$ cat config.mk
export PLATFORM = asap7
export DESIGN_NAME = bin_to_bcd
export DESIGN_NICKNAME = d
export VERILOG_FILES = /design/src/rtl/bin_to_bcd_pkg.sv /design/src/rtl/bin_to_bcd_dabble.sv /design/src/rtl/bin_to_bcd.sv
export SDC_FILE = /design/constraint.sdc
export NUM_CORES = 1
export LEC_CHECK = 0
export BUFFER_PORTS_ARGS = -buffer_cell BUFx2_ASAP7_75t_R
export CAP_MARGIN = 20
export CELL_PAD_IN_SITES_DETAIL_PLACEMENT = 1
export CELL_PAD_IN_SITES_GLOBAL_PLACEMENT = 1
export CORE_AREA = 1 1 10.9 11.1
export CORNER = WC
export CTS_BUF_LIST = BUFx8_ASAP7_75t_R
export DETAILED_ROUTE_END_ITERATION = 8
export DIE_AREA = 0 0 11.9 12.1
export PLACE_DENSITY = 0.81
export SYNTH_ARGS = -nofsm -noshare
export SYNTH_HDL_FRONTEND = slang
export SYNTH_SLANG_ARGS = --single-unit
$ cat constraint.sdc
# times in ps, capacitances in fF
create_clock -name clk -period 580 [get_ports clk]
set_input_delay 58 -clock clk [delete_from_list [all_inputs] [get_ports clk]]
set_output_delay 58 -clock clk [all_outputs]
set_load 0.5 [all_outputs]
$ cat src/rtl/bin_to_bcd_pkg.sv
// -----------------------------------------------------------------------------
// bin_to_bcd_pkg
//   Shared constants for the binary-to-BCD converter datapath.
//   - DEFAULT_WIDTH / DEFAULT_DIGITS : default binary width and BCD digit count
//   - state_t                        : FSM state encoding (IDLE/SHIFT/DONE)
//   - DIGIT_ADJ_THRESH / DIGIT_ADJ   : double-dabble correction constants
// -----------------------------------------------------------------------------
package bin_to_bcd_pkg;

    localparam int DEFAULT_WIDTH  = 16;
    localparam int DEFAULT_DIGITS = 5;

    // Encodings are fixed so other blocks and debug views can decode state.
    typedef enum logic [1:0] {
        ST_IDLE  = 2'd0,
        ST_SHIFT = 2'd1,
        ST_DONE  = 2'd2
    } state_t;

    // A digit >= 5 would become >= 10 after the shift; adding 3 first makes
    // the shift carry into the next digit instead.
    localparam logic [3:0] DIGIT_ADJ_THRESH = 4'd5;
    localparam logic [3:0] DIGIT_ADJ        = 4'd3;

endpackage : bin_to_bcd_pkg

$ cat src/rtl/bin_to_bcd_dabble.sv
// -----------------------------------------------------------------------------
// dabble_digit
//   Single-digit double-dabble correction: adds 3 when the digit is >= 5.
//   Ports:
//     din  : working BCD digit (0..9 in normal operation)
//     dout : corrected digit, ready to be shifted left
// -----------------------------------------------------------------------------
module dabble_digit
    import bin_to_bcd_pkg::*;
(
    input  logic [3:0] din,
    output logic [3:0] dout
);

    // din never exceeds 9 during a conversion, so din+3 <= 12 fits in 4 bits.
    assign dout = (din >= DIGIT_ADJ_THRESH) ? (din + DIGIT_ADJ) : din;

endmodule : dabble_digit

$ cat src/rtl/bin_to_bcd.sv
// -----------------------------------------------------------------------------
// bin_to_bcd
//   Sequential double-dabble binary-to-BCD converter. One bit is shifted per
//   clock; a conversion takes WIDTH SHIFT cycles plus one DONE cycle, and a
//   start seen in DONE chains straight into the next conversion.
//   Ports:
//     clk   : clock, rising edge
//     reset : asynchronous active-low reset
//     start : conversion request (accepted in IDLE or DONE, ignored in SHIFT)
//     bin   : unsigned binary input, sampled on the accepting edge
//     busy  : high while shifting
//     done  : one-cycle pulse while the freshly updated bcd is presented
//     bcd   : packed BCD result, digit 0 (units) in bits [3:0]; held between
//             completions
//   DIGITS must be large enough to hold 2^WIDTH-1 in decimal.
// -----------------------------------------------------------------------------
module bin_to_bcd
    import bin_to_bcd_pkg::*;
#(
    parameter int WIDTH  = DEFAULT_WIDTH,
    parameter int DIGITS = DEFAULT_DIGITS
) (
    input  logic                  clk,
    input  logic                  reset,
    input  logic                  start,
    input  logic [WIDTH-1:0]      bin,
    output logic                  busy,
    output logic                  done,
    output logic [DIGITS*4-1:0]   bcd
);

    localparam int              CW       = $clog2(WIDTH + 1);
    localparam int              BW       = DIGITS * 4;
    localparam logic [CW-1:0]   CNT_LOAD = CW'(WIDTH);
    localparam logic [CW-1:0]   CNT_ONE  = CW'(1);

    state_t            state;
    state_t            state_nxt;

    logic [WIDTH-1:0]  sreg;        // binary bits still to be shifted in
    logic [BW-1:0]     work;        // working BCD, never visible on bcd
    logic [BW-1:0]     work_adj;    // work after per-digit +3 correction
    logic [BW-1:0]     work_shift;  // corrected work shifted left, MSB of sreg in
    logic [CW-1:0]     cnt;         // shifts remaining

    logic              accept;
    logic              last_shift;

    // DONE accepts a new start so back-to-back conversions have no gap.
    assign accept     = start && (state != ST_SHIFT);
    // cnt is >= 1 whenever in SHIFT, so the decrement never wraps.
    assign last_shift = (state == ST_SHIFT) && (cnt == CNT_ONE);

    // ---------------------------------------------------------------------
    // Per-digit correction
    // ---------------------------------------------------------------------
    genvar g;
    generate
        for (g = 0; g < DIGITS; g++) begin : g_digit
            dabble_digit u_dabble (
                .din  (work[g*4 +: 4]),
                .dout (work_adj[g*4 +: 4])
            );
        end
    endgenerate

    assign work_shift = {work_adj[BW-2:0], sreg[WIDTH-1]};

    // ---------------------------------------------------------------------
    // FSM
    // ---------------------------------------------------------------------
    always_ff @(posedge clk or negedge reset) begin
        if (!reset) begin
            state <= ST_IDLE;
        end else begin
            state <= state_nxt;
        end
    end

    always_comb begin
        state_nxt = state;
        case (state)
            ST_IDLE:  if (start) state_nxt = ST_SHIFT;
            ST_SHIFT: if (last_shift) state_nxt = ST_DONE;
            ST_DONE:  state_nxt = start ? ST_SHIFT : ST_IDLE;
            default:  state_nxt = ST_IDLE;
        endcase
    end

    // Outputs decode the state register only; no path from start to done.
    assign busy = (state == ST_SHIFT);
    assign done = (state == ST_DONE);

    // ---------------------------------------------------------------------
    // Datapath
    // ---------------------------------------------------------------------
    always_ff @(posedge clk or negedge reset) begin
        if (!reset) begin
            sreg <= '0;
            work <= '0;
            cnt  <= '0;
            bcd  <= '0;
        end else begin
            if (accept) begin
                sreg <= bin;
                work <= '0;
                cnt  <= CNT_LOAD;
            end else if (state == ST_SHIFT) begin
                sreg <= sreg << 1;
                work <= work_shift;
                cnt  <= cnt - CNT_ONE;
            end
            // Capture the final shifted value on the edge that enters DONE,
            // so bcd is already valid during the done cycle.
            if (last_shift) begin
                bcd <= work_shift;
            end
        end
    end

endmodule : bin_to_bcd

==> impl_results.md, run 1 <==
- Min-delay worst type: in2async
- Starting Density: 48.83%
- Power per cell area: 9613 nW/um^2
- Post-DP Area: 54.15 um^2
- Total gr overflow: 0
- Layout Nets: 433
- CTS max path bufs: 2
- Post-CTS Setup Inserts: 0
- Via Count: 3,198
- # diodes: 0
- Clock sinks: 63
- CTS root buffer: BUFx8
- Clk Latency, worst-skew pair: 74 ps
- Lkg Pwr: 0.4809 uW
- Setup violations, final: 0
- CP Max Fanout: 26
- PortBufs: 40
- Synthesized area: 47.94 um^2
- Net Sw Frac: 36.62%
- WL/cell: 1.783 um
- Final ANT Viol Nets: 0
- Layout Area Growth over Synthesis: 17.09%
- WL final: 877 um
- Final max-slew violation count: 0
- Yosys warning total: 1
- Hold slack final: 29.33 ps
- Combinational share of power: 43.8%
- DRT Pass-1 Iters: 4
- DR vias/cell: 6.500
- H-tree Lvls: 3
- Critical Path End: busy
- Clock transition at path regs: 20 ps
- Total Power: 539.6 uW
- Share of cells above drive strength 1: 27.03%
- Reg power frac: 40.9%
- Relative slew slack: 27.07%
- CTS Hold Bufs: 0
- Worst slew pin tran: 233.4 ps
- Outcome: complete, no violations
- Crit start category: flip-flop
- Starting DRT DRC Count: 63
- Worst Skew: 3.509 ps
- Die Wd: 11.90 um
- Switching pwr: 197.6 uW
- R2r worst-path depth: 5
- DRC Markers: 0
- Min Tclk post-route: 514.4 ps
- Reg-to-reg startpoint: state[0]$_DFFE_PN0P_
- Seq/Total Area, Yosys: 49.82%
- Unique masters post-synth: 28
- Synthesized flop and latch total: 63
- Total Routing Usage GR: 8.005%
- Max Fclk: 1.944 GHz
- Setup TNS Final: 0 ps
- Fill cells: 693
- Multi-input gate area: 20.31 um^2
- Layout Cells excl Fill: 492
- Unrepaired setup endpoints after global routing: no
- Ports: 41
- Placed Cells: 477
- Critical Path Sink Type: primary output
- First-pass GRT wire length: 1476 um
- Post-route cell area: 56.13 um^2
- Worst Path Arrival: 456 ps
- Hold Fails Final Rpt: 0
- Mean post-synth cell area: 0.1498 um^2
- FF-to-FF setup slack: 132 ps
- Seq. cell area: 23.88 um^2
- Core box area: 98.18 um^2
- TritonCTS clock tree: built
- Crit path kind: reg2out
- Synth Instances: 320
- Die footprint: 144.0 um^2
- Worst-case vdd ir drop: 0.002695 V
- TritonCTS Buffers: 9
- Detailed Place HPWL: 604.1 um
- Routability cong.: 0.5082
- Clk network pwr share: 15.3%
- Worst EP required: 522 ps
- Critical path launch point: state[0]$_DFFE_PN0P_
- Vias in the first global route: 3,191
- Row count: 37
- Max-cap violations: 0
- CTS resizes: 0
- Die Y-Extent: 12.10 um
- Largest net degree at the start of global routing: 52
- P_int: 341.5 uW
- Fin crit share: 88.68%
- R2R Path End: cnt[1]$_DFFE_PN0P_
## cells by family after synthesis
family | synth area share [%]
other | 0.09124
DFF | 49.82
AOI/OAI and AO/OA | 27.22
buffers and inverters | 7.725
and+or+nand+nor | 13.81
xor gates and xnor gates | 1.338
## cell usage in the layout, fill, tap and decap left out, drive strengths merged
master	instances
NAND2	41
OAI22	5
OA21	23
BUF	54
OR5	1
AO22	1
AND5	1
AND3	6
AND2	6
DFFASRHQN	63
INV	43
OR2	2
AOI21	16
XNOR2	4
OR3	2
AO21	32
OAI21	23
NOR2	5
TIEHI	63
OR4	1
NAND3	5
OA211	20
AO221	1
## Yosys cell counts
master	number	area, um^2
AND2x2	5	0.4374
AND2x4	1	0.1458
AND3x1	6	0.5249
AND5x1	1	0.1166
AO21x1	32	2.799
AO221x1	1	0.1458
AO22x2	1	0.1458
AOI21x1	16	1.866
BUFx12f	1	0.2624
BUFx2	19	1.385
BUFx3	1	0.08748
BUFx6f	2	0.2916
DFFASRHQNx1	63	23.88
INVx1	37	1.618
INVx2	1	0.05832
NAND2x1	41	3.587
NAND3x1	5	0.8019
NOR2x1	5	0.4374
OA211x2	20	2.333
OA21x2	23	2.347
OAI21x1	23	2.683
OAI22x1	5	0.7290
OR2x2	2	0.1750
OR3x1	2	0.1750
OR4x1	1	0.1021
OR5x1	1	0.1166
TIEHIx1	1	0.04374
XNOR2x2	4	0.6415
## power by group through the flow
stage / clock network, uW / registers (uW) / logic (uW)
floorplan: 0 / 208 / 214
finish: 82.4 / 221 / 236
global route: 86.5 / 225 / 250
detailed placement: 0 / 223 / 237
CTS: 82.8 / 221 / 238
global placement: 0 / 221 / 234
## state kept, by name, summed over array words and instances (netlist names)
name / count
work: 20
cnt: 5
sreg: 16
state: 2
bcd: 20
## worst max-delay path, cell delays in order, from the launching register on
cell,delay [ps]
DFFASRHQNx1,96
INVx1,37
NAND2x1,74
INVx2,107
BUFx2,60
## routing by layer
metal	GRT usage, %	wire [um]	vias to the layer above
M7	0	0	-
M6	0	0	0
M5	3.042	28	0
M4	2.448	65	35
M3	16.48	456	155
M2	17.29	327	1813
M1	-	-	1195
## through the flow
step                      worst slack [ps]  util [%]
after floorplan                      224.6         -
after global placement               142.4     55.15
after detailed placement             136.9     55.15
after CTS                            68.19     57.17
after global routing                 45.28     57.17
final                                65.63     57.17
## worst min path at each step
stage | startpoint | end
floorplan | reset | bcd[0]$_DFFE_PN0P_
global placement | sreg[9]$_DFFE_PN0P_ | sreg[10]$_DFFE_PN0P_
detailed placement | sreg[10]$_DFFE_PN0P_ | sreg[11]$_DFFE_PN0P_
CTS | bin[0] | sreg[0]$_DFFE_PN0P_
global route | bin[0] | sreg[0]$_DFFE_PN0P_
finish | reset | bcd[6]$_DFFE_PN0P_
## area by class of cell
class | count | area share (%)
multi-input cells | 195 | 36.18
well taps | 74 | 3.844
repair buffers | 44 | 5.974
clock buffers | 10 | 3.117
flip-flops and latches | 63 | 42.55
inverters | 38 | 3.013
clock inverters | 5 | 0.4156
tie cells | 63 | 4.909
No activity file was read; power rests on OpenSTA's default activity.
==> inputs of run 2 (changes only) <==
Settings changed: CELL_PAD_IN_SITES_DETAIL_PLACEMENT 1 to not set, CELL_PAD_IN_SITES_GLOBAL_PLACEMENT 1 to not set, CORE_AREA 1 1 10.9 11.1 to 1 1 11.1 11.3, DIE_AREA 0 0 11.9 12.1 to 0 0 12.1 12.3, PLACE_DENSITY 0.81 to 0.67, SYNTH_HIERARCHICAL set to 1, SYNTH_MINIMUM_KEEP_SIZE set to 0.
==> impl_results.md, run 2 <==
- DR vias/cell: 6.438
- Final max-slew violation count: 0
- Worst Skew: 4.008 ps
- Worst EP required: 522 ps
- Starting Density: 49.26%
- Vias in the first global route: 3,210
- Critical Path Sink Type: primary output
- Worst slew pin tran: 275.1 ps
- Core box area: 100.3 um^2
- Outcome: complete, no violations
- H-tree Lvls: 3
- DRC Markers: 0
- Post-CTS Setup Inserts: 0
- Die footprint: 148.8 um^2
- Total gr overflow: 0
- Synthesized area: 49.43 um^2
- Hold slack final: 18.50 ps
- First-pass GRT wire length: 1466 um
- Top Registers: bcd x20, work x20, sreg x16
- Worst Path Arrival: 390 ps
- # diodes: 0
- Clock transition at path regs: 20 ps
- Cell Chain, Critical Path: INVx3, NAND2x1, INVx2, BUFx2
- Routability cong.: 0.5046
- Crit start category: flip-flop
- Share of cells above drive strength 1: 33.86%
- Slowest library cell on the worst path: DFFASRHQNx1
- Relative slew slack: 14.02%
- Fin crit share: 77.31%
- CTS root buffer: BUFx8
- Worst-case vdd ir drop: 0.003095 V
- Largest stage delay, worst path: 105 ps
- Die Wd: 12.10 um
- Power per cell area: 10,020 nW/um^2
- Final Util: 57.50%
- Crit path max-delay family: buffers and inverters
- Worst path bufs/invs: 3
- Total Routing Usage GR: 7.566%
- Post-route cell area: 57.69 um^2
- Starting DRT DRC Count: 60
- CTS resizes: 0
- Layout Area Growth over Synthesis: 16.73%
- Setup TNS Final: 0 ps
- Mean post-synth cell area: 0.1437 um^2
- CTS Hold Bufs: 0
- Commonest cells after routing, fill and taps aside: DFFASRHQNx1 (63), TIEHIx1 (63), INVx1 (49)
- Seq. cell area: 23.88 um^2
- TritonCTS Buffers: 9
- Min-delay worst type: in2async
- Max Fclk: 2.230 GHz
- CP Max Fanout: 34
- Final ANT Viol Nets: 0
- Ports: 41
- Clock sinks: 63
- CTS max path bufs: 2
- Post-DP Area: 55.49 um^2
- DRT Pass-1 Iters: 4
- TritonCTS clock tree: built
- Synth Instances: 344
- Clk Latency, worst-skew pair: 74 ps
- Min Tclk post-route: 448.4 ps
- WL final: 880 um
- Setup violations, final: 0
- Fill cells: 570
- Die Y-Extent: 12.30 um
- Layout Nets: 460
- PortBufs: 40
- Largest net degree at the start of global routing: 50
- Multi-input gate area: 20.81 um^2
- WL/cell: 1.692 um
- Lkg Pwr: 0.5155 uW
- Detailed Place HPWL: 573.7 um
- Max-cap violations: 0
- Row count: 37
- Unrepaired setup endpoints after global routing: no
- Total Power: 578.2 uW
- Via Count: 3,348
- Hold Fails Final Rpt: 0
- Crit path kind: reg2out
- Yosys warning total: 37
[run 2: per-stage QoR]
stage / setup WS [ps] / cells
2_1_floorplan: 248.6 / 406
3_3_place_gp: 170.6 / 504
3_5_place_dp: 167.5 / 504
4_1_cts: 126.4 / 520
5_1_grt: 113.0 / 520
6_report: 131.6 / 520
[run 2: final cells by class]
type	instances	share of cell area [%]
inverter	55	4.372
clock inverter	5	0.4802
sequential	63	41.39
timing repair buffer	46	5.838
tie	63	4.776
clock buffer	11	3.336
multi-input combinational	203	36.06
tap	74	3.740
[run 2: worst paths after layout]
path                                       from                    to  slack [ps]  cells after the start
min in group clk                         bin[0]   sreg[0]$_DFFE_PN0P_          33                      2
hold / removal                            reset  work[15]$_DFFE_PN0P_          18                      1
hold reg to reg            sreg[10]$_DFFE_PN0P_  sreg[11]$_DFFE_PN0P_          80                      1
setup reg to reg             cnt[0]$_DFFE_PN0P_    bcd[6]$_DFFE_PN0P_         166                      4
max in group asynchronous                 reset    bcd[7]$_DFFE_PN0P_         405                      2
setup / recovery           state[0]$_DFFE_PN0P_                  busy         132                      4
[run 2: metal layers]
| metal | track usage [%] | routed length [um] | part of all wire, % |
|---|---|---|---|
| M2 | 17.11 | 350 | 40 |
| M3 | 14.84 | 437 | 50 |
| M4 | 1.702 | 51 | 5.8 |
| M5 | 3.605 | 41 | 4.7 |
| M6 | 0 | 0 | 0 |
| M7 | 0 | 0 | 0 |
[run 2: worst register-to-register path, stage by stage, from the launching register on]
cell         delay [ps]
DFFASRHQNx1         135
NOR2x1               91
BUFx2                83
AND3x1               49
AO21x2               25
[run 2: where the power goes]
group	total, uW	internal [uW]	switching, uW
sequential	198	172	25.4
combinational	292	146	146
clock	88.1	51.7	36.4
==> inputs of run 3 (changes only) <==
Settings changed: ABC_AREA set to 1, CORE_AREA 1 1 11.1 11.3 to 1 1 11.8 12, DIE_AREA 0 0 12.1 12.3 to 0 0 12.8 13, PLACE_DENSITY 0.67 to 0.69.
Clock period 580 ps to 390 ps, I/O delays scaled along.
==> impl_results.md, run 3 <==
- # diodes: 0
- DR WL M4: 71 um
- Relative slew slack: 52.07%
- Routability cong.: 0.5152
- Clk network pwr share: 14.5%
- Die Y-Extent: 13 um
- TritonCTS Buffers: 9
- Worst slew pin tran: 153.4 ps
- Worst Path Arrival: 333 ps
- Worst-case vdd ir drop: 0.006155 V
- Largest stage delay, worst path: 99 ps
- Clock transition at path regs: 21 ps
- Max Used Layer: M5
- Hold Fails Final Rpt: 0
- CTS root buffer: BUFx8
- Cell Chain, Critical Path: INVx2, NOR2x2, BUFx6f, BUFx2
- Combinational share of power: 56.7%
- DRC Markers: 0
- CTS max path bufs: 2
- Core box area: 116.1 um^2
- Vias in the first global route: 3,416
- DRT Pass-1 Iters: 3
- TritonCTS clock tree: built
- Fin crit share: 95.41%
- Placed Cells: 575
- Crit start category: flip-flop
- Setup TNS Final: 0 ps
- Share of cells above drive strength 1: 24.76%
- Largest net degree at the start of global routing: 32
- Critical Path Sink Type: primary output
- Die footprint: 166.4 um^2
- Yosys warning total: 37
- Ports: 41
- Total gr overflow: 0
- P_int: 518.0 uW
- PortBufs: 40
- Routed wl M3: 462 um
- Mean post-synth cell area: 0.1434 um^2
- Die Wd: 12.80 um
- Row count: 40
- Crit path kind: reg2out
- First-pass GRT wire length: 1558 um
- Lkg Pwr: 0.5545 uW
- Final max-slew violation count: 0
- Synth Instances: 392
- Layout Cells excl Fill: 609
- Max-cap violations: 0
- Worst EP required: 351 ps
- Layout Nets: 543
- Detailed Place HPWL: 650.1 um
- M2 WL: 359 um
- Switching pwr: 395.3 uW
- Commonest non-fill, non-tap cell in the layout: NAND2x1
- Top Registers: bcd x20, work x20, sreg x16
- CP Max Fanout: 28
- Net Sw Frac: 43.25%
- Reg power frac: 28.8%
- Outcome: complete, no violations
- Final ANT Viol Nets: 0
- Fill cells: 618
- Starting Density: 48.43%
- WL/cell: 1.498 um
- Via Count: 3,578
- Unrepaired setup endpoints after global routing: no
- Clk Latency, worst-skew pair: 75 ps
- Post-route cell area: 67.84 um^2
- Min-delay worst type: in2reg
- Clock sinks: 63
- Commonest cells after routing, fill and taps aside: NAND2x1 (80), INVx1 (79), BUFx2 (67)
- Setup violations, final: 0
- Power per cell area: 13,470 nW/um^2
- Max Fclk: 2.687 GHz
- H-tree Lvls: 3
- Worst Skew: 4.197 ps
- Min Tclk post-route: 372.1 ps
- Post-DP Area: 64.28 um^2
- Total Routing Usage GR: 7.160%
- WL final: 912 um
- Synthesized area: 56.21 um^2
- DR vias/cell: 5.875
- Starting DRT DRC Count: 45
- Layout Area Growth over Synthesis: 20.70%
- Slowest library cell on the worst path: DFFASRHQNx1
run 3: what timing repair did:
action | 4_1_cts | 5_1_grt
setup endpoints to repair | 1 | 1
hold buffers | 17 | 0
hold endpoints to repair | 45 | 0
setup buffers | 0 | 1
resized for setup | 1 | 0
run 3: per-layer routing:
layer | track usage, % | vias up
M7 | 0 | -
M6 | 0 | 0
M5 | 1.958 | 0
M4 | 2.513 | 25
M3 | 14.45 | 142
M2 | 16.13 | 1982
M1 | - | 1429
run 3: worst max-delay path: cells and delay by family (launching register included):
kind,cells,cell delay (ps)
buffers and inverters,3,124
AND/OR/NAND/NOR,1,27
flip-flops,1,99
run 3: power by group through the flow:
| stage | clock network (uW) | registers (uW) | logic (uW) |
|---|---|---|---|
| floorplan | 0 | 265 | 446 |
| global placement | 0 | 266 | 512 |
| detailed placement | 0 | 267 | 516 |
| CTS | 134 | 264 | 522 |
| global route | 139 | 267 | 550 |
| finish | 132 | 263 | 518 |
run 3: path summary, 6_finish.rpt:
kind                       slack, ps                 start  cells past startpoint              endpoint
max reg2reg                       32  state[0]$_DFFE_PN0P_                      6   sreg[2]$_DFFE_PN0P_
max                               18  state[1]$_DFFE_PN0P_                      4                  busy
max in group asynchronous        258                 reset                      3    cnt[1]$_DFFE_PN0P_
min reg2reg                       96    bcd[6]$_DFFE_PN0P_                      3    bcd[6]$_DFFE_PN0P_
min in group asynchronous          5                 reset                      2    bcd[5]$_DFFE_PN0P_
min                                5                 start                      3  state[0]$_DFFE_PN0P_
run 3: layout make-up:
class                      instances  area (um^2)  area share, %
tap                               80        2.333          3.439
clock inverter                     5       0.2916         0.4298
timing repair buffer              75        5.847          8.618
clock buffer                      11        1.925          2.837
sequential                        63        23.88          35.20
inverter                          79        3.499          5.158
tie                               63        2.756          4.062
multi-input combinational        233        27.31          40.25
run 3: per-stage QoR:
stage	hold WS, ps	setup slack, ps	power [uW]	util (%)
4_1_cts	4.052	11.60	920.4	58.39
3_3_place_gp	67.91	31.06	778.1	55.39
3_5_place_dp	68.66	24.09	783.1	55.39
6_report	4.799	17.90	913.8	58.45
5_1_grt	2.588	3.929	956.3	58.45
2_1_floorplan	10.75	35.63	711.2	-
